### config.mk
export PLATFORM = asap7
export DESIGN_NAME = hazard_unit
export DESIGN_NICKNAME = d
export VERILOG_FILES = /design/src/rtl/hazard_unit.sv
export SDC_FILE = /design/constraint.sdc
export NUM_CORES = 1
export LEC_CHECK = 0
export ABC_CLOCK_PERIOD_IN_PS = 680
export BUFFER_PORTS_ARGS = -buffer_cell BUFx2_ASAP7_75t_R
export CORE_MARGIN = 1.5
export CORE_UTILIZATION = 24
export CORNER = WC
export CTS_CLUSTER_DIAMETER = 20
export DETAILED_ROUTE_END_ITERATION = 8
export GPL_TIMING_DRIVEN = 0
export SLEW_MARGIN = 5
export SYNTH_ARGS = -nofsm -noshare
export SYNTH_HDL_FRONTEND = slang
export SYNTH_SLANG_ARGS = --single-unit
### constraint.sdc
# times in ps, capacitances in fF
create_clock -name clk -period 680 [get_ports clk]
set_input_delay 102 -clock clk [delete_from_list [all_inputs] [get_ports clk]]
set_output_delay 102 -clock clk [all_outputs]
set_load 5 [all_outputs]
### src/rtl/hazard_unit.sv
// Stall/forward controller for the 5-stage MIPS pipeline.
// Tracks producer dest/Tnew through E/M/W and derives stall, forward selects and a stall counter.
module hazard_unit #(
  parameter logic [2:0] NOTUSE = 3'd7,
  parameter int         CNT_W  = 32
) (
  input  logic             clk,
  input  logic             reset,
  input  logic [4:0]       D_rs,
  input  logic [4:0]       D_rt,
  input  logic [2:0]       D_Tuse_rs,
  input  logic [2:0]       D_Tuse_rt,
  input  logic [4:0]       D_wa,
  input  logic [1:0]       D_Tnew,
  output logic             stall,
  output logic [1:0]       D_fwd_rs,
  output logic [1:0]       D_fwd_rt,
  output logic [1:0]       E_fwd_rs,
  output logic [1:0]       E_fwd_rt,
  output logic [CNT_W-1:0] stall_cnt
);

  logic [4:0]       e_rs_reg, e_rt_reg, e_wa_reg;
  logic [1:0]       e_tnew_reg;
  logic [4:0]       m_wa_reg;
  logic [1:0]       m_tnew_reg;
  logic [4:0]       w_wa_reg;
  logic [CNT_W-1:0] stall_cnt_reg;

  // Register $0 is hard-wired, so it never produces a dependency.
  function automatic logic hit(input logic [4:0] x, input logic [4:0] s);
    return (x != 5'd0) && (x == s);
  endfunction

  logic [4:0] d_op   [2];
  logic [2:0] d_tuse [2];
  logic [4:0] e_op   [2];
  logic       hazard [2];
  logic [1:0] d_fwd  [2];
  logic [1:0] e_fwd  [2];

  assign d_op[0]   = D_rs;
  assign d_op[1]   = D_rt;
  assign d_tuse[0] = D_Tuse_rs;
  assign d_tuse[1] = D_Tuse_rt;
  assign e_op[0]   = e_rs_reg;
  assign e_op[1]   = e_rt_reg;

  genvar gi;
  generate
    for (gi = 0; gi < 2; gi++) begin : g_op
      always_comb begin
        hazard[gi] = 1'b0;
        if (d_tuse[gi] != NOTUSE) begin
          hazard[gi] = (hit(d_op[gi], e_wa_reg) && (d_tuse[gi] < {1'b0, e_tnew_reg})) ||
                       (hit(d_op[gi], m_wa_reg) && (d_tuse[gi] < {1'b0, m_tnew_reg}));
        end
      end

      // Youngest matching producer decides; one still computing yields 0 (stall covers it).
      always_comb begin
        d_fwd[gi] = 2'd0;
        if (hit(d_op[gi], e_wa_reg))
          d_fwd[gi] = (e_tnew_reg == 2'd0) ? 2'd3 : 2'd0;
        else if (hit(d_op[gi], m_wa_reg))
          d_fwd[gi] = (m_tnew_reg == 2'd0) ? 2'd2 : 2'd0;
        else if (hit(d_op[gi], w_wa_reg))
          d_fwd[gi] = 2'd1;
      end

      always_comb begin
        e_fwd[gi] = 2'd0;
        if (hit(e_op[gi], m_wa_reg) && (m_tnew_reg == 2'd0))
          e_fwd[gi] = 2'd2;
        else if (hit(e_op[gi], w_wa_reg))
          e_fwd[gi] = 2'd1;
      end
    end
  endgenerate

  assign stall     = hazard[0] | hazard[1];
  assign D_fwd_rs  = d_fwd[0];
  assign D_fwd_rt  = d_fwd[1];
  assign E_fwd_rs  = e_fwd[0];
  assign E_fwd_rt  = e_fwd[1];
  assign stall_cnt = stall_cnt_reg;

  always_ff @(posedge clk) begin
    if (!reset) begin
      e_rs_reg      <= 5'd0;
      e_rt_reg      <= 5'd0;
      e_wa_reg      <= 5'd0;
      e_tnew_reg    <= 2'd0;
      m_wa_reg      <= 5'd0;
      m_tnew_reg    <= 2'd0;
      w_wa_reg      <= 5'd0;
      stall_cnt_reg <= '0;
    end else begin
      if (stall) begin
        e_rs_reg   <= 5'd0;
        e_rt_reg   <= 5'd0;
        e_wa_reg   <= 5'd0;
        e_tnew_reg <= 2'd0;
      end else begin
        e_rs_reg   <= D_rs;
        e_rt_reg   <= D_rt;
        e_wa_reg   <= D_wa;
        e_tnew_reg <= D_Tnew;
      end
      m_wa_reg   <= e_wa_reg;
      m_tnew_reg <= (e_tnew_reg == 2'd0) ? 2'd0 : e_tnew_reg - 2'd1;
      w_wa_reg   <= m_wa_reg;
      if (stall && (stall_cnt_reg != '1))
        stall_cnt_reg <= stall_cnt_reg + CNT_W'(1);
    end
  end

endmodule

### asap7_excerpts/config.mk
# From asap7/config.mk (excerpt)
# A value set with ?= is a default, which the design's own settings replace.
export DONT_USE_CELLS          = *x1p*_ASAP7* *xp*_ASAP7*
export DONT_USE_CELLS          += SDF* ICG*
export MIN_ROUTING_LAYER       ?= M2
export MIN_CLK_ROUTING_LAYER   ?= M4
export MAX_ROUTING_LAYER       ?= M7
### asap7_excerpts/tech.lef
# From asap7/lef/asap7_tech_1x_201209.lef (excerpt)
LAYER M1
  TYPE ROUTING ;
  DIRECTION VERTICAL ;
  PITCH 0.036 ;
  WIDTH 0.018 ;
END M1
LAYER M2
  TYPE ROUTING ;
  DIRECTION HORIZONTAL ;
  WIDTH 0.018 ;
  PITCH 0.045 0.036 ;
END M2
LAYER M3
  TYPE ROUTING ;
  DIRECTION VERTICAL ;
  PITCH 0.036 ;
  WIDTH 0.018 ;
END M3
LAYER M4
  TYPE ROUTING ;
  DIRECTION HORIZONTAL ;
  PITCH 0.048 ;
  WIDTH 0.024 ;
END M4
LAYER M5
  TYPE ROUTING ;
  DIRECTION VERTICAL ;
  PITCH 0.048 ;
  WIDTH 0.024 ;
END M5
LAYER M6
  TYPE ROUTING ;
  DIRECTION HORIZONTAL ;
  PITCH 0.064 ;
  WIDTH 0.032 ;
END M6
LAYER M7
  TYPE ROUTING ;
  DIRECTION VERTICAL ;
  PITCH 0.064 ;
  WIDTH 0.032 ;
  TYPE ROUTING ;
  DIRECTION VERTICAL ;
END M7
# From asap7/lef/asap7sc7p5t_28_R_1x_220121a.lef (excerpt)
SITE asap7sc7p5t
  CLASS CORE ;
  SIZE 0.054 BY 0.270 ;
END asap7sc7p5t
### asap7_excerpts/setRC.tcl
# From asap7/setRC.tcl (excerpt)
# kohm/um and fF/um, for estimates until the routed wires are extracted.
set_layer_rc -layer M2 -resistance 4.62311E-02 -capacitance 1.84542E-01
set_layer_rc -layer M3 -resistance 3.63251E-02 -capacitance 1.53955E-01
set_layer_rc -layer M4 -resistance 2.03083E-02 -capacitance 1.89434E-01
set_layer_rc -layer M5 -resistance 1.93005E-02 -capacitance 1.71593E-01
set_layer_rc -layer M6 -resistance 1.18619E-02 -capacitance 1.76146E-01
set_layer_rc -layer M7 -resistance 1.25311E-02 -capacitance 1.47030E-01
set_wire_rc -signal -resistance 3.23151E-02 -capacitance 1.73323E-01
set_wire_rc -clock -resistance 5.13971E-02 -capacitance 1.44549E-01
### asap7_excerpts/cells.lib
/* An excerpt, not the whole library; the values are those that the flow read. Cells: for some kinds
   of gate, the type with the most total area after synthesis (run 1). It also covers part of the
   worst setup path after synthesis (run 1). Delay tables are given for some arcs of that path.
   Further tables are examples, with their first few index points only. Units and nominal
   conditions, the same in each file, are given once. Everything else is left out. */
/* asap7/lib/NLDM/asap7sc7p5t_AO_RVT_SS_nldm_211120.lib.gz */
library (asap7sc7p5t_AO_RVT_SS_nldm_211120) {
  delay_model : table_lookup;
  capacitive_load_unit (1,ff);
  leakage_power_unit : "1pW";
  time_unit : "1ps";
  voltage_unit : "1V";
  input_threshold_pct_fall : 50;
  input_threshold_pct_rise : 50;
  nom_temperature : 100;
  nom_voltage : 0.63;
  output_threshold_pct_fall : 50;
  output_threshold_pct_rise : 50;
  slew_lower_threshold_pct_fall : 10;
  slew_lower_threshold_pct_rise : 10;
  slew_upper_threshold_pct_fall : 90;
  slew_upper_threshold_pct_rise : 90;
  operating_conditions (PVT_0P63V_100C) {
    process : 1;
    temperature : 100;
    voltage : 0.63;
  }
  cell (AO21x1_ASAP7_75t_R) {
    area : 0.08748;
    leakage_power () {
      value : 1595.57;
    }
    pin (Y) {
      direction : output;
      function : "(A1 * A2) + (B)";
      max_capacitance : 46.08;
    }
    pin (A1) {
      direction : input;
      capacitance : 0.514506;
    }
    pin (A2) {
      direction : input;
      capacitance : 0.528252;
    }
    pin (B) {
      direction : input;
      capacitance : 0.529141;
    }
  }
}
/* asap7/lib/NLDM/asap7sc7p5t_SEQ_RVT_SS_nldm_220123.lib */
library (asap7sc7p5t_SEQ_RVT_SS_nldm_220123) {
  lu_table_template (delay_template_7x7) {
    variable_1 : input_net_transition;
    variable_2 : total_output_net_capacitance;
  }
  power_lut_template (passive_power_template_7x1) {
    variable_1 : input_transition_time;
  }
  cell (DFFHQNx1_ASAP7_75t_R) {
    area : 0.2916;
    leakage_power () {
      value : 3148.24;
    }
    pin (QN) {
      direction : output;
      function : "IQN";
      max_capacitance : 46.08;
      timing () {
        related_pin : "CLK";
        timing_sense : non_unate;
        timing_type : rising_edge;
        cell_rise (delay_template_7x7) {
          index_1 ("5, 10, 20, 40, 80, 160, 320");
          index_2 ("0.72, 1.44, 2.88, 5.76, 11.52, 23.04, 46.08");
          values ( \
            "68.8935, 76.5347, 89.0468, 110.158, 148.157, 222.098, 369.315", \
            "70.7005, 78.3365, 90.8545, 111.962, 149.964, 223.905, 371.122", \
            "74.3807, 82.0118, 94.5251, 115.641, 153.635, 227.579, 374.803", \
            "81.1795, 88.81, 101.323, 122.435, 160.434, 234.392, 381.591", \
            "91.51, 99.1698, 111.686, 132.8, 170.79, 244.732, 391.961", \
            "106.218, 113.873, 126.389, 147.51, 185.513, 259.439, 406.666", \
            "126.752, 134.408, 146.944, 168.06, 206.058, 280.033, 427.459" \
          );
        }
      }
    }
    pin (CLK) {
      direction : input;
      capacitance : 0.446638;
      internal_power () {
        when : "(!D * !QN)";
        fall_power (passive_power_template_7x1) {
          index_1 ("5, 10");
          values ( \
            "0.451302, 0.449199" \
          );
        }
      }
    }
    pin (D) {
      direction : input;
      capacitance : 0.524726;
    }
    ff (IQN,IQNN) {
      clocked_on : "CLK";
      next_state : "!D";
    }
  }
}
/* asap7/lib/NLDM/asap7sc7p5t_SIMPLE_RVT_SS_nldm_211120.lib.gz */
library (asap7sc7p5t_SIMPLE_RVT_SS_nldm_211120) {
  lu_table_template (delay_template_7x7_x1) {
    variable_1 : input_net_transition;
    variable_2 : total_output_net_capacitance;
  }
  power_lut_template (power_template_7x7_x1) {
    variable_1 : input_transition_time;
    variable_2 : total_output_net_capacitance;
  }
  cell (AND3x1_ASAP7_75t_R) {
    area : 0.08748;
    leakage_power () {
      value : 1507.8;
    }
    pin (Y) {
      direction : output;
      function : "(A * B * C)";
      max_capacitance : 46.08;
      internal_power () {
        related_pin : "C";
        rise_power (power_template_7x7_x1) {
          index_1 ("5, 10, 20");
          index_2 ("0.72, 1.44");
          values ( \
            "0.080771, 0.0837725", \
            "0.0788434, 0.0817782", \
            "0.0761583, 0.0789073" \
          );
        }
      }
    }
    pin (A) {
      direction : input;
      capacitance : 0.548668;
    }
    pin (B) {
      direction : input;
      capacitance : 0.511133;
    }
    pin (C) {
      direction : input;
      capacitance : 0.510343;
    }
  }
  cell (AND4x1_ASAP7_75t_R) {
    area : 0.10206;
    pin (Y) {
      direction : output;
      function : "(A * B * C * D)";
      max_capacitance : 46.08;
      timing () {
        related_pin : "C";
        timing_sense : positive_unate;
        timing_type : combinational;
        cell_fall (delay_template_7x7_x1) {
          index_1 ("5, 10, 20, 40, 80, 160, 320");
          index_2 ("0.72, 1.44, 2.88, 5.76, 11.52, 23.04, 46.08");
          values ( \
            "22.6519, 26.7216, 34.0839, 48.243, 76.2121, 131.969, 243.298", \
            "24.339, 28.4065, 35.7781, 49.94, 77.9159, 133.676, 245.007", \
            "27.9816, 32.0634, 39.4508, 53.6015, 81.5833, 137.347, 248.682", \
            "34.5392, 38.6441, 46.0417, 60.2272, 88.2328, 143.993, 255.346", \
            "43.6146, 47.969, 55.5825, 69.9271, 97.85, 153.642, 264.991", \
            "55.2018, 60.0129, 67.9671, 82.3608, 110.493, 166.319, 277.633", \
            "69.2628, 74.4696, 83.0468, 97.6441, 125.8, 181.716, 293.238" \
          );
        }
      }
    }
    pin (A) {
      direction : input;
      capacitance : 0.553061;
    }
    pin (B) {
      direction : input;
      capacitance : 0.510941;
    }
    pin (C) {
      direction : input;
      capacitance : 0.507309;
    }
    pin (D) {
      direction : input;
      capacitance : 0.526481;
    }
  }
  cell (OR3x1_ASAP7_75t_R) {
    area : 0.08748;
    pin (Y) {
      direction : output;
      function : "(A) + (B) + (C)";
      max_capacitance : 46.08;
      timing () {
        related_pin : "C";
        timing_sense : positive_unate;
        timing_type : combinational;
        cell_fall (delay_template_7x7_x1) {
          index_1 ("5, 10, 20, 40, 80, 160, 320");
          index_2 ("0.72, 1.44, 2.88, 5.76, 11.52, 23.04, 46.08");
          values ( \
            "43.1336, 48.6578, 57.6897, 73.1781, 101.795, 157.706, 269.092", \
            "44.2832, 49.8127, 58.8612, 74.3498, 102.966, 158.86, 270.26", \
            "46.2898, 51.8108, 60.8392, 76.32, 104.954, 160.882, 272.265", \
            "49.9615, 55.4759, 64.4735, 79.9924, 108.598, 164.506, 275.89", \
            "55.8616, 61.5917, 70.8082, 86.4769, 115.17, 171.063, 282.463", \
            "63.9555, 70.0792, 79.7669, 95.8531, 124.937, 181.136, 292.48", \
            "75.9836, 82.5547, 92.858, 109.67, 139.301, 195.703, 307.468" \
          );
        }
      }
    }
    pin (A) {
      direction : input;
      capacitance : 0.549179;
    }
    pin (B) {
      direction : input;
      capacitance : 0.510903;
    }
    pin (C) {
      direction : input;
      capacitance : 0.511424;
    }
  }
  cell (XOR2x2_ASAP7_75t_R) {
    area : 0.16038;
    leakage_power () {
      value : 3291.53;
    }
    pin (Y) {
      direction : output;
      function : "(A * !B) + (!A * B)";
      max_capacitance : 92.16;
    }
    pin (A) {
      direction : input;
      capacitance : 0.847255;
    }
    pin (B) {
      direction : input;
      capacitance : 0.901156;
    }
  }
}
# Word-level counts from Yosys, hierarchy flattened
# Cells that the tools add are included.
dict set report totals {
  ff_bits 61
  latch_bits 0
  mem_bits_rw 0
  romBits 0
  elab_cells 70
  mem_count 0
}
dict set report op_classes {
  addsub 2
  n_mul 0
  n_div 0
  order_cmp 4
  n_eq_ne 13
  shifts 0
  muxes 14
  bitwise 2
  n_reduce_logical 27
}
# cell n
set op_table {}
lappend op_table {{$eq A5 B5 Y1} 10}
lappend op_table {{$add A32 B1 Y32 const B} 1}
lappend op_table {{$ne A32 B32 Y1 const B} 1}
lappend op_table {{$reduce_bool A5 Y1} 4}
lappend op_table {{$logic_and A1 B1 Y1} 17}
lappend op_table {{$mux W2} 8}
lappend op_table {{$lt A3 B2 Y1} 4}
lappend op_table {{$mux W1} 6}
lappend op_table {{$ne A3 B3 Y1 const B} 2}
lappend op_table {{$logic_not A2 Y1} 2}
lappend op_table {{$reduce_or A2 Y1} 2}
lappend op_table {{$logic_or A1 B1 Y1} 2}
lappend op_table {{$sub A2 B1 Y2 const B} 1}
lappend op_table {{$not A1 Y1} 1}
lappend op_table {{$or A1 B1 Y1} 1}

# Logic depth before layout (Yosys ltp)
# Gate-level depths: netlist (run 1).
dict set report depth {
  depth_word 7
  depth_mapped 11
  depth_no_buf 7
}

# Least setup slack after synthesis (run 1)
# No wires, ideal clock.
dict set report synth_path {
  path_type {register -> output}
  startpoint {register m_wa_reg[1]}
  endpoint {output port stall}
  arrival_ps 431.8
  t_required_ps 578.0
  slack_ps 146.2
  stages_incl_launch_ff 9
  n_path_buf 3
  cell_sequence {DFFHQNx1 > XNOR2x2 > OR3x1 > OR5x1 > AND4x1 > BUFx6f > INVx3 > BUFx6f > BUFx6f}
}
dict set report synth_via {
  elab_chain_len 6
  word_cells_on_any_way 11
  classes_between {eq/ne (2); mux (2); bitwise (1); reduce/logical (6)}
}
# element line_no
set synth_lines {}
lappend synth_lines {{start: declaration} 25} ;# logic [4:0] m_wa_reg;
lappend synth_lines {{start signal: assignment} 110} ;# m_wa_reg <= e_wa_reg;
lappend synth_lines {{$eq A5 B5 Y1} 32} ;# return (x != 5'd0) && (x == s);
lappend synth_lines {{$logic_and A1 B1 Y1} 32}
lappend synth_lines {{$logic_and A1 B1 Y1} 56} ;# (hit(d_op[gi], m_wa_reg) && (d_tuse[gi] < {1'b0, m_tnew_reg}));
lappend synth_lines {{$logic_or A1 B1 Y1} 55} ;# hazard[gi] = (hit(d_op[gi], e_wa_reg) && (d_tuse[gi] < {1'b0, e_tnew_reg})) ||
lappend synth_lines {{$mux W1} 54} ;# if (d_tuse[gi] != NOTUSE) begin
lappend synth_lines {{$or A1 B1 Y1 *} 81} ;# assign stall = hazard[0] | hazard[1];
lappend synth_lines {{end: declaration} 15} ;# output logic stall,
# Every way passes the cells marked *; elsewhere a longest branch is shown, timed or not.

# Worst setup path after layout (run 1)
# Ends and elaborated chain as after synthesis.

# Cells and area after synthesis (run 1), for the excerpt's cell types
# lib_cell n area_um2
set synth_cell_usage {}
lappend synth_cell_usage {DFFHQNx1 61 17.788}
lappend synth_cell_usage {AND3x1 47 4.112}
lappend synth_cell_usage {XOR2x2 25 4.010}
lappend synth_cell_usage {AO21x1 25 2.187}
lappend synth_cell_usage {OR3x1 15 1.312}
lappend synth_cell_usage {AND4x1 10 1.021}
lappend synth_cell_usage {{types not in the excerpt (31)} 223 22.716}
lappend synth_cell_usage {total 406 53.144}

# Worst setup path after synthesis (run 1), arc by arc
# No wires, ideal clock.
dict set report synth_path_start {
  path_type {register -> output}
  launch_clk_at_ps 0.0
}
# lib_cell arc edges input_transition_ps load_fF cell_delay_ps
set synth_arcs {}
lappend synth_arcs {DFFHQNx1 {CLK -> QN} {rise -> rise} 0.0 4.52 99.3}
lappend synth_arcs {XNOR2x2 {A -> Y} {rise -> fall} 80.6 1.67 71.9}
lappend synth_arcs {OR3x1 {C -> Y} {fall -> fall} 21.1 0.43 44.3}
lappend synth_arcs {OR5x1 {D -> Y} {fall -> fall} 16.0 0.50 69.6}
lappend synth_arcs {AND4x1 {C -> Y} {fall -> fall} 23.6 1.12 31.4}
lappend synth_arcs {BUFx6f {A -> Y} {fall -> fall} 16.8 6.22 31.5}
lappend synth_arcs {INVx3 {A -> Y} {fall -> rise} 17.8 3.30 16.6}
lappend synth_arcs {BUFx6f {A -> Y} {rise -> rise} 20.5 6.07 30.4}
lappend synth_arcs {BUFx6f {A -> Y} {rise -> rise} 20.7 11.57 36.8}
dict set report synth_path_end {
  arrival_ps 431.8
  t_required_ps 578.0
  slack_ps 146.2
}

==> flow_metrics.tcl, run 1 <==
set metrics [dict create \
    portBuffers 64 \
    dieArea_um2 320 \
    tns_ps 0 \
    hold_path.class "in -> reg" \
    drtIter0Drc 107 \
    num_rows 54 \
    track_usage 0.0482 \
    max_slew_margin 0.580 \
    yosysUniqueCellTypes 37 \
    utilization 0.295 \
    place_hpwl_um 993 \
    cts.path.max_buffers 2 \
    async_reset_ff_frac 0 \
    largest_reg_flops 32 \
    clock_latency_ps 91 \
    cts_tree "built" \
    setup_viol 0 \
    cp_max_fo 19 \
    synth_comb_area_leader "simple AND/OR/NAND/NOR gates" \
    hold_violations 0 \
    seq_area_um2 17.8 \
    fin_crit_ps 662 \
    synth-xor-area-share 0.142 \
    core_um2 217 \
    cts_hold_buf 0 \
    htreeDepth 3 \
    clkTransAtPathRegs_ps 33 \
    finalPower_uw 194 \
    yosysWarnings 1 \
    cp-start-kind "register" \
    vias 4060 \
    synth_cells 406 \
    grt_max_degree 20 \
    cts_root_buffer "BUFx4" \
    synth-main-ff-cell "DFFHQNx1" \
    max_cap_violations 0 \
    layout-drive-gt1-share 0.415 \
    status "finished clean" \
    drtAntennaViolNets 0 \
    netlist_area_um2 53.1 \
    power_density_mw_per_mm2 3050 \
    wl_per_cell_um 2.12 \
    first_global_vias 3737 \
    endpoint_kind "output pin" \
    placed_cells_incl_taps 578 \
    gp_congestion 0.557 \
    path_class "reg -> out" \
    multiInputGateArea_um2 30.7 \
    leakage_nw 814 \
    dieHeight_um 17.9 \
    antenna-diode-count 0 \
    ir_worst_vdd_uv 1120 \
    grt_pass1_wl_mm 1.98 \
    fp.dieW_um 17.9 \
    ys_ff_latch 61 \
    initial_core_util 0.245 \
    cts_num_sinks 61 \
    fin_cells 602 \
    synthAdderAreaFrac 0 \
    synth_seq_area_share 0.335 \
    fin_nets 514 \
    routed_via_density 6.74 \
    final.fill_count 980 \
    tightestPinTransition_ps 134 \
    worstPathArrival_ps 560 \
    drv_slew 0 \
    avgSynthCellArea_um2 0.131 \
    synth.net_count 431 \
    cts_buffers 9 \
    synthToLayoutAreaGrowth_pct 20.0 \
    overflow 0 \
    fin_crit_sh 0.974 \
    rsz0062_at_grt "false" \
    synth-simple-area-share 0.300 \
    firstDrtPassIters 4 \
    ios 66 \
    synth_compound_area_frac 0.135 \
    fmax_mhz 1510 \
    required_ps 578 \
    routed_wl_mm 1.28 \
    finClkSkew_ps 6.54 \
    drc 0 \
]
power by group:
part	total (mW)	leakage (nW)	internal [mW]	switching, mW
clock	0.0787	41.7	0.0447	0.0340
combinational	0.0284	611	0.0153	0.0124
sequential	0.0872	161	0.0847	0.00232
total	0.194	814	0.145	0.0487
area by class of cell:
type | instances | share of cell area
buffer | 25 | 0.0386
multi-input combinational | 272 | 0.481
clock buffer | 11 | 0.0281
inverter | 47 | 0.0327
sequential | 61 | 0.279
timing repair buffer | 73 | 0.0841
clock inverter | 5 | 0.00686
tap | 108 | 0.0494
cell families (layout without fill, tap and decap cells):
logic type / Yosys count / in the layout
AOI/OAI and AO/OA: 61 / 61
xor gates and xnor gates: 47 / 47
buffers and inverters: 73 / 161
DFF: 61 / 61
and+or+nand+nor: 164 / 164
per-stage QoR:
| stage | hold WS (ps) | area [µm²] | setup WS [ps] |
|---|---|---|---|
| floorplan | 79.7 | 53.1 | 146 |
| global placement | 83.4 | 61.0 | 21.4 |
| detailed placement | 85.0 | 61.0 | 23.1 |
| CTS | 33.0 | 63.8 | 20.4 |
| global route | 28.4 | 63.8 | 0.836 |
| finish | 34.5 | 63.8 | 17.7 |
routing by layer:
layer / part of all wire / vias up / wire length [µm] / GRT usage
M5: 0.027 / 0 / 34 / 0.0135
M3: 0.45 / 234 / 575 / 0.0863
M6: 0 / 0 / 0 / 0
M1: - / 1576 / - / -
M7: 0 / - / 0 / 0
M4: 0.092 / 29 / 118 / 0.0197
M2: 0.43 / 2221 / 552 / 0.117
cells in the mapped netlist (5+ instances only):
master | instances | share of area
AND2x2 | 12 | 0.020
AND3x1 | 47 | 0.077
AND4x1 | 10 | 0.019
AND5x1 | 5 | 0.011
AO21x1 | 25 | 0.041
BUFx2 | 16 | 0.022
BUFx6f | 6 | 0.016
DFFHQNx1 | 61 | 0.33
INVx1 | 46 | 0.038
NAND2x1 | 9 | 0.015
NAND3x1 | 6 | 0.018
NOR2x1 | 22 | 0.036
OA211x2 | 9 | 0.020
OA21x2 | 6 | 0.012
OR2x2 | 7 | 0.012
OR3x1 | 15 | 0.025
OR4x1 | 16 | 0.031
OR5x1 | 10 | 0.022
XNOR2x2 | 21 | 0.063
XOR2x2 | 25 | 0.075
timing repair:
action | 4_1_cts | 5_1_grt
endpoints found under the setup margin | 1 | 0
gates resized for setup | 4 | 0
setup buffers | 9 | 0
worst paths after layout:
| path | from | to | slack [ps] | cells after the start |
|---|---|---|---|---|
| worst max register to register | stall_cnt[0] | stall_cnt[7] | 120 | 9 |
| worst min-delay path | D_Tnew[1] | e_tnew_reg[1] | 34 | 2 |
| worst max-delay path | m_wa_reg[1] | stall | 18 | 8 |
| worst min register to register | stall_cnt[12] | stall_cnt[12] | 85 | 1 |
critical path: stages (launching register included):
cell,delay [ps]
DFFHQNx2,101
XNOR2x2,65
OR3x1,46
OR5x1,75
AND4x1,36
BUFx6f,35
INVx3,19
BUFx6f,41
BUFx4f,42
cells in the final DEF, fill, tap and decap left out, types with 2 or more instances in the layout:
cell type / n
AND2x2: 12
AND3x1: 47
AND4x1: 10
AND5x1: 5
AO21x1: 25
AO31x2: 2
AOI21x1: 4
AOI221x1: 4
BUFx2: 87
BUFx24: 2
BUFx3: 3
BUFx4: 9
BUFx4f: 2
BUFx6f: 5
DFFHQNx1: 60
INVx1: 46
INVx3: 4
NAND2x1: 9
NAND3x1: 6
NOR2x1: 22
NOR3x1: 4
OA211x2: 9
OA21x2: 6
OA22x2: 4
OAI21x1: 2
OR2x2: 7
OR3x1: 15
OR4x1: 16
OR5x1: 10
XNOR2x2: 21
XOR2x2: 25
No activity file was read; power rests on OpenSTA's default activity.
==> run 2, diff against run 1 <==
- ABC_CLOCK_PERIOD_IN_PS: 680 -> 738
- clock period: 680 -> 738 ps (I/O delays scaled with it)
==> flow_metrics.tcl, run 2 (synthesis gave the netlist of run 1 again) <==
set metrics [dict create \
    track_usage 0.0484 \
    cts_hold_buf 0 \
    rrSetupSlack_ps 179 \
    cts_tree "built" \
    clock_latency_ps 91 \
    grt_max_degree 13 \
    mostFrequentLayoutCells "BUFx2 (86), DFFHQNx1 (60), AND3x1 (47)" \
    hold_end "e_tnew_reg[1]" \
    cts_buffers 9 \
    antenna-diode-count 0 \
    r2r_end "stall_cnt[7]" \
    clkTransAtPathRegs_ps 32 \
    fp.dieW_um 17.9 \
    worstPathArrival_ps 601 \
    max_slew_margin 0.582 \
    routed_via_density 6.75 \
    drv_slew 0 \
    r2r_cells 9 \
    slowest_delay_ps 77 \
    timing.rr.start "stall_cnt[0]" \
    cpMaxStageDelayCell "DFFHQNx1" \
    cp_max_fo 10 \
    dieHeight_um 17.9 \
    routed_wl_mm 1.28 \
    drtAntennaViolNets 0 \
    critical_path.cell_chain "BUFx2 -> XNOR2x2 -> OR3x1 -> OR4x1 -> AND4x1 -> BUFx6f -> INVx3 -> BUFx6f -> BUFx6f -> BUFx2" \
    core_um2 217 \
    leakage_nw 814 \
    place_hpwl_um 993 \
    path_class "reg -> out" \
    finClkSkew_ps 6.16 \
    wl_per_cell_um 2.14 \
    largest_reg_flops 32 \
    tightestPinTransition_ps 134 \
    ir_worst_vdd_uv 1030 \
    fin_crit_ps 711 \
    hold_path.class "in -> reg" \
    portBuffers 64 \
    synthToLayoutAreaGrowth_pct 19.8 \
    hold_start "D_Tnew[1]" \
    grt_pass1_wl_mm 1.98 \
    power_density_mw_per_mm2 2810 \
    fin_crit_sh 0.964 \
    max_cap_violations 0 \
    cts.path.max_buffers 2 \
    combPwrFrac 0.144 \
    clkPwrFrac 0.406 \
    finalPower_uw 179 \
    hold_violations 0 \
    vias 4048 \
    setup_viol 0 \
    ios 66 \
    cp-start-kind "register" \
    tns_ps 0 \
    cts_root_buffer "BUFx4" \
    drc 0 \
    layout-drive-gt1-share 0.413 \
    first_global_vias 3735 \
    swShare 0.251 \
    status "finished clean" \
    firstDrtPassIters 4 \
    num_rows 54 \
    power_switching_uw 45.0 \
    drtIter0Drc 102 \
    fin_nets 512 \
    rsz0062_at_grt "false" \
    initial_core_util 0.245 \
    hold_path_depth 2 \
    htreeDepth 3 \
    seqPwrFrac 0.450 \
    endpoint_kind "output pin" \
    overflow 0 \
    crit_top_cell "BUFx6f" \
    required_ps 627 \
    final_common_cell "BUFx2" \
    fmax_mhz 1410 \
    cts_num_sinks 61 \
    dieArea_um2 320 \
    gp_congestion 0.557 \
    p_int_uw 133 \
]
run 2: cell count changes in the layout (fill, tap and decap cells not counted), sizes merged:
cell / change
BUF: -2
run 2: routing by layer:
| layer | wire length, µm | GRT usage |
|---|---|---|
| M4 | 122 | 0.0197 |
| M2 | 545 | 0.116 |
| M6 | 0 | 0 |
| M7 | 0 | 0 |
| M5 | 34 | 0.0135 |
| M3 | 580 | 0.0879 |
run 2: what timing repair did:
item                       in CTS  in global routing
setup buffers                   0                  6
hold endpoints to repair        0                  0
setup endpoints to repair       0                  1
gates resized for setup         0                  1
run 2: per-stage QoR:
step                      area (µm²)  std cells  hold slack [ps]  setup WS (ps)   util
after floorplan                 53.1        406             79.7            188      -
after global placement          61.0        578             83.4           62.0  0.282
after detailed placement        61.0        578             85.0           63.7  0.282
after CTS                       63.2        594             41.7          0.752  0.292
after global routing            63.6        600             37.1           3.56  0.294
final                           63.6        600             42.9           26.5  0.294
run 2: worst max path at each step:
stage,depth (start not counted),start,slack [ps],to
floorplan,8,D_rt[1],188,stall
global placement,10,D_rt[1],62,stall
detailed placement,10,D_rt[1],64,stall
CTS,9,m_wa_reg[1],0.8,stall
global route,10,m_wa_reg[0],4,stall
finish,10,m_wa_reg[0],27,stall
run 2: worst max-delay path, delay by kind of cell (launching register included):
kind	cells	cell delay, ps
buffers and inverters	6	221
and+or+nand+nor	3	136
DFF	1	77
xor gates and xnor gates	1	67
run 2: power by group through the flow:
| stage | registers (mW) | clock network (mW) | logic [mW] |
|---|---|---|---|
| after floorplan | 0.0831 | 0 | 0.0198 |
| after global placement | 0.0837 | 0 | 0.0252 |
| after detailed placement | 0.0837 | 0 | 0.0254 |
| after CTS | 0.0807 | 0.0735 | 0.0255 |
| after global routing | 0.0806 | 0.0762 | 0.0271 |
| final | 0.0806 | 0.0727 | 0.0258 |
run 2: layout make-up:
cell class              count  area, µm²
fillers                   981        153
flip-flops and latches     61       17.8
clock inverters             5      0.437
clock buffers              11       1.79
multi-input cells         272       30.7
well taps                 108       3.15
plain buffers              26       2.60
inverters                  47       2.08
repair buffers             70       5.10
==> run 3, diff against run 2 <==
- ABC_CLOCK_PERIOD_IN_PS: 738 -> 790
- clock period: 738 -> 790 ps (I/O delays scaled with it)
==> flow_metrics.tcl, run 3 (synthesis gave the netlist of run 1 again) <==
set metrics [dict create \
    status "finished clean" \
    utilization 0.292 \
    cts_buffers 9 \
    rsz0062_at_grt "false" \
    crit_family "buffers and inverters" \
    firstDrtPassIters 4 \
    whs_ps 50.7 \
    routed_wl_mm 1.29 \
    cpMaxStageDelayCell "DFFHQNx1" \
    final_common_cell "BUFx2" \
    fin_crit_ps 749 \
    place_area_um2 61.0 \
    critical_path.cell_chain "XNOR2x2 -> OR3x1 -> OR5x1 -> AND4x1 -> BUFx6f -> INVx3 -> BUFx6f -> BUFx6f -> BUFx2" \
    grt_pass1_wl_mm 1.98 \
    first_global_vias 3735 \
    cts_resized 0 \
    htreeDepth 3 \
    tightestPinTransition_ps 133 \
    gp_congestion 0.557 \
    wl_per_cell_um 2.16 \
    mostFrequentLayoutCells "BUFx2 (80), DFFHQNx1 (61), AND3x1 (47)" \
    core_um2 217 \
    cts_tree "built" \
    track_usage 0.0484 \
    fin_crit_sh 0.947 \
    initial_core_util 0.245 \
    worstPathArrival_ps 630 \
    antenna-diode-count 0 \
    endpoint_kind "output pin" \
    dieArea_um2 320 \
    cts_hold_buf 0 \
    clock_latency_ps 92 \
    vias 4026 \
    portBuffers 64 \
    drtIter0Drc 129 \
    grt_max_degree 13 \
    cts_setup_buffers 0 \
    dieHeight_um 17.9 \
    cts.path.max_buffers 2 \
    hold_violations 0 \
    routed_via_density 6.78 \
    largest_reg_flops 32 \
    power_density_mw_per_mm2 2650 \
    max_cap_violations 0 \
    fp.dieW_um 17.9 \
    finClkSkew_ps 6.59 \
    place_hpwl_um 993 \
    cp-start-kind "register" \
    path_class "reg -> out" \
    tns_ps 0 \
    setup_viol 0 \
    cts_root_buffer "BUFx4" \
    overflow 0 \
    ios 66 \
    slowest_delay_ps 123 \
    dpl_worst_slack_ps 100 \
    fin_nets 506 \
    crit_top_cell "BUFx6f" \
    fmax_mhz 1340 \
    drc 0 \
    max_slew_margin 0.584 \
    leakage_nw 806 \
    clkTransAtPathRegs_ps 33 \
    required_ps 672 \
    final_area_um2 63.2 \
    layout-drive-gt1-share 0.403 \
    hold_path.class "in -> reg" \
    cp_max_fo 10 \
    worst_slack_ps 41.5 \
    num_rows 54 \
    drtAntennaViolNets 0 \
    drv_slew 0 \
    synthToLayoutAreaGrowth_pct 18.9 \
    crit_buf_inv 5 \
    ir_worst_vdd_uv 959 \
    cts_num_sinks 61 \
]
[run 3: cell count changes in the layout (fill, tap and decap cells not counted)]
cell	before	now
BUFx2	86	80
DFFHQNx1	60	61
DFFHQNx2	1	0
[run 3: through the flow]
stage               total power [mW]  instances
floorplan                     0.0962        406
global placement               0.102        578
detailed placement             0.102        578
CTS                            0.168        594
global route                   0.172        594
finish                         0.167        594
[run 3: power breakdown]
part | internal (mW) | leakage [nW] | switching [mW] | total [mW]
sequential | 0.0729 | 161 | 0.00231 | 0.0754
combinational | 0.0128 | 604 | 0.0103 | 0.0237
clock | 0.0385 | 41.7 | 0.0296 | 0.0682
total | 0.124 | 806 | 0.0422 | 0.167
[run 3: layer usage]
metal	global-route usage	wire, µm	part of all wire	vias to the layer above
M1	-	-	-	1560
M2	0.116	545	0.42	2206
M3	0.0879	582	0.45	231
M4	0.0197	124	0.096	29
M5	0.0135	33	0.026	0
M6	0	0	0	0
M7	0	0	0	-
[run 3: cell type report]
type                    instances  area, µm²
plain buffers                  26       2.60
clock buffers                  11       1.79
clock inverters                 5      0.437
fillers                       981        153
inverters                      47       2.08
multi-input cells             272       30.7
flip-flops and latches         61       17.8
well taps                     108       3.15
repair buffers                 64       4.67
[run 3: worst paths after layout]
check | startpoint | to | slack, ps | cells past startpoint
worst max-delay path | m_wa_reg[1] | stall | 41 | 9
worst min register to register | stall_cnt[12] | stall_cnt[12] | 85 | 1
worst max register to register | m_wa_reg[1] | stall_cnt[19] | 218 | 10
worst min-delay path | D_Tnew[1] | e_tnew_reg[1] | 51 | 2
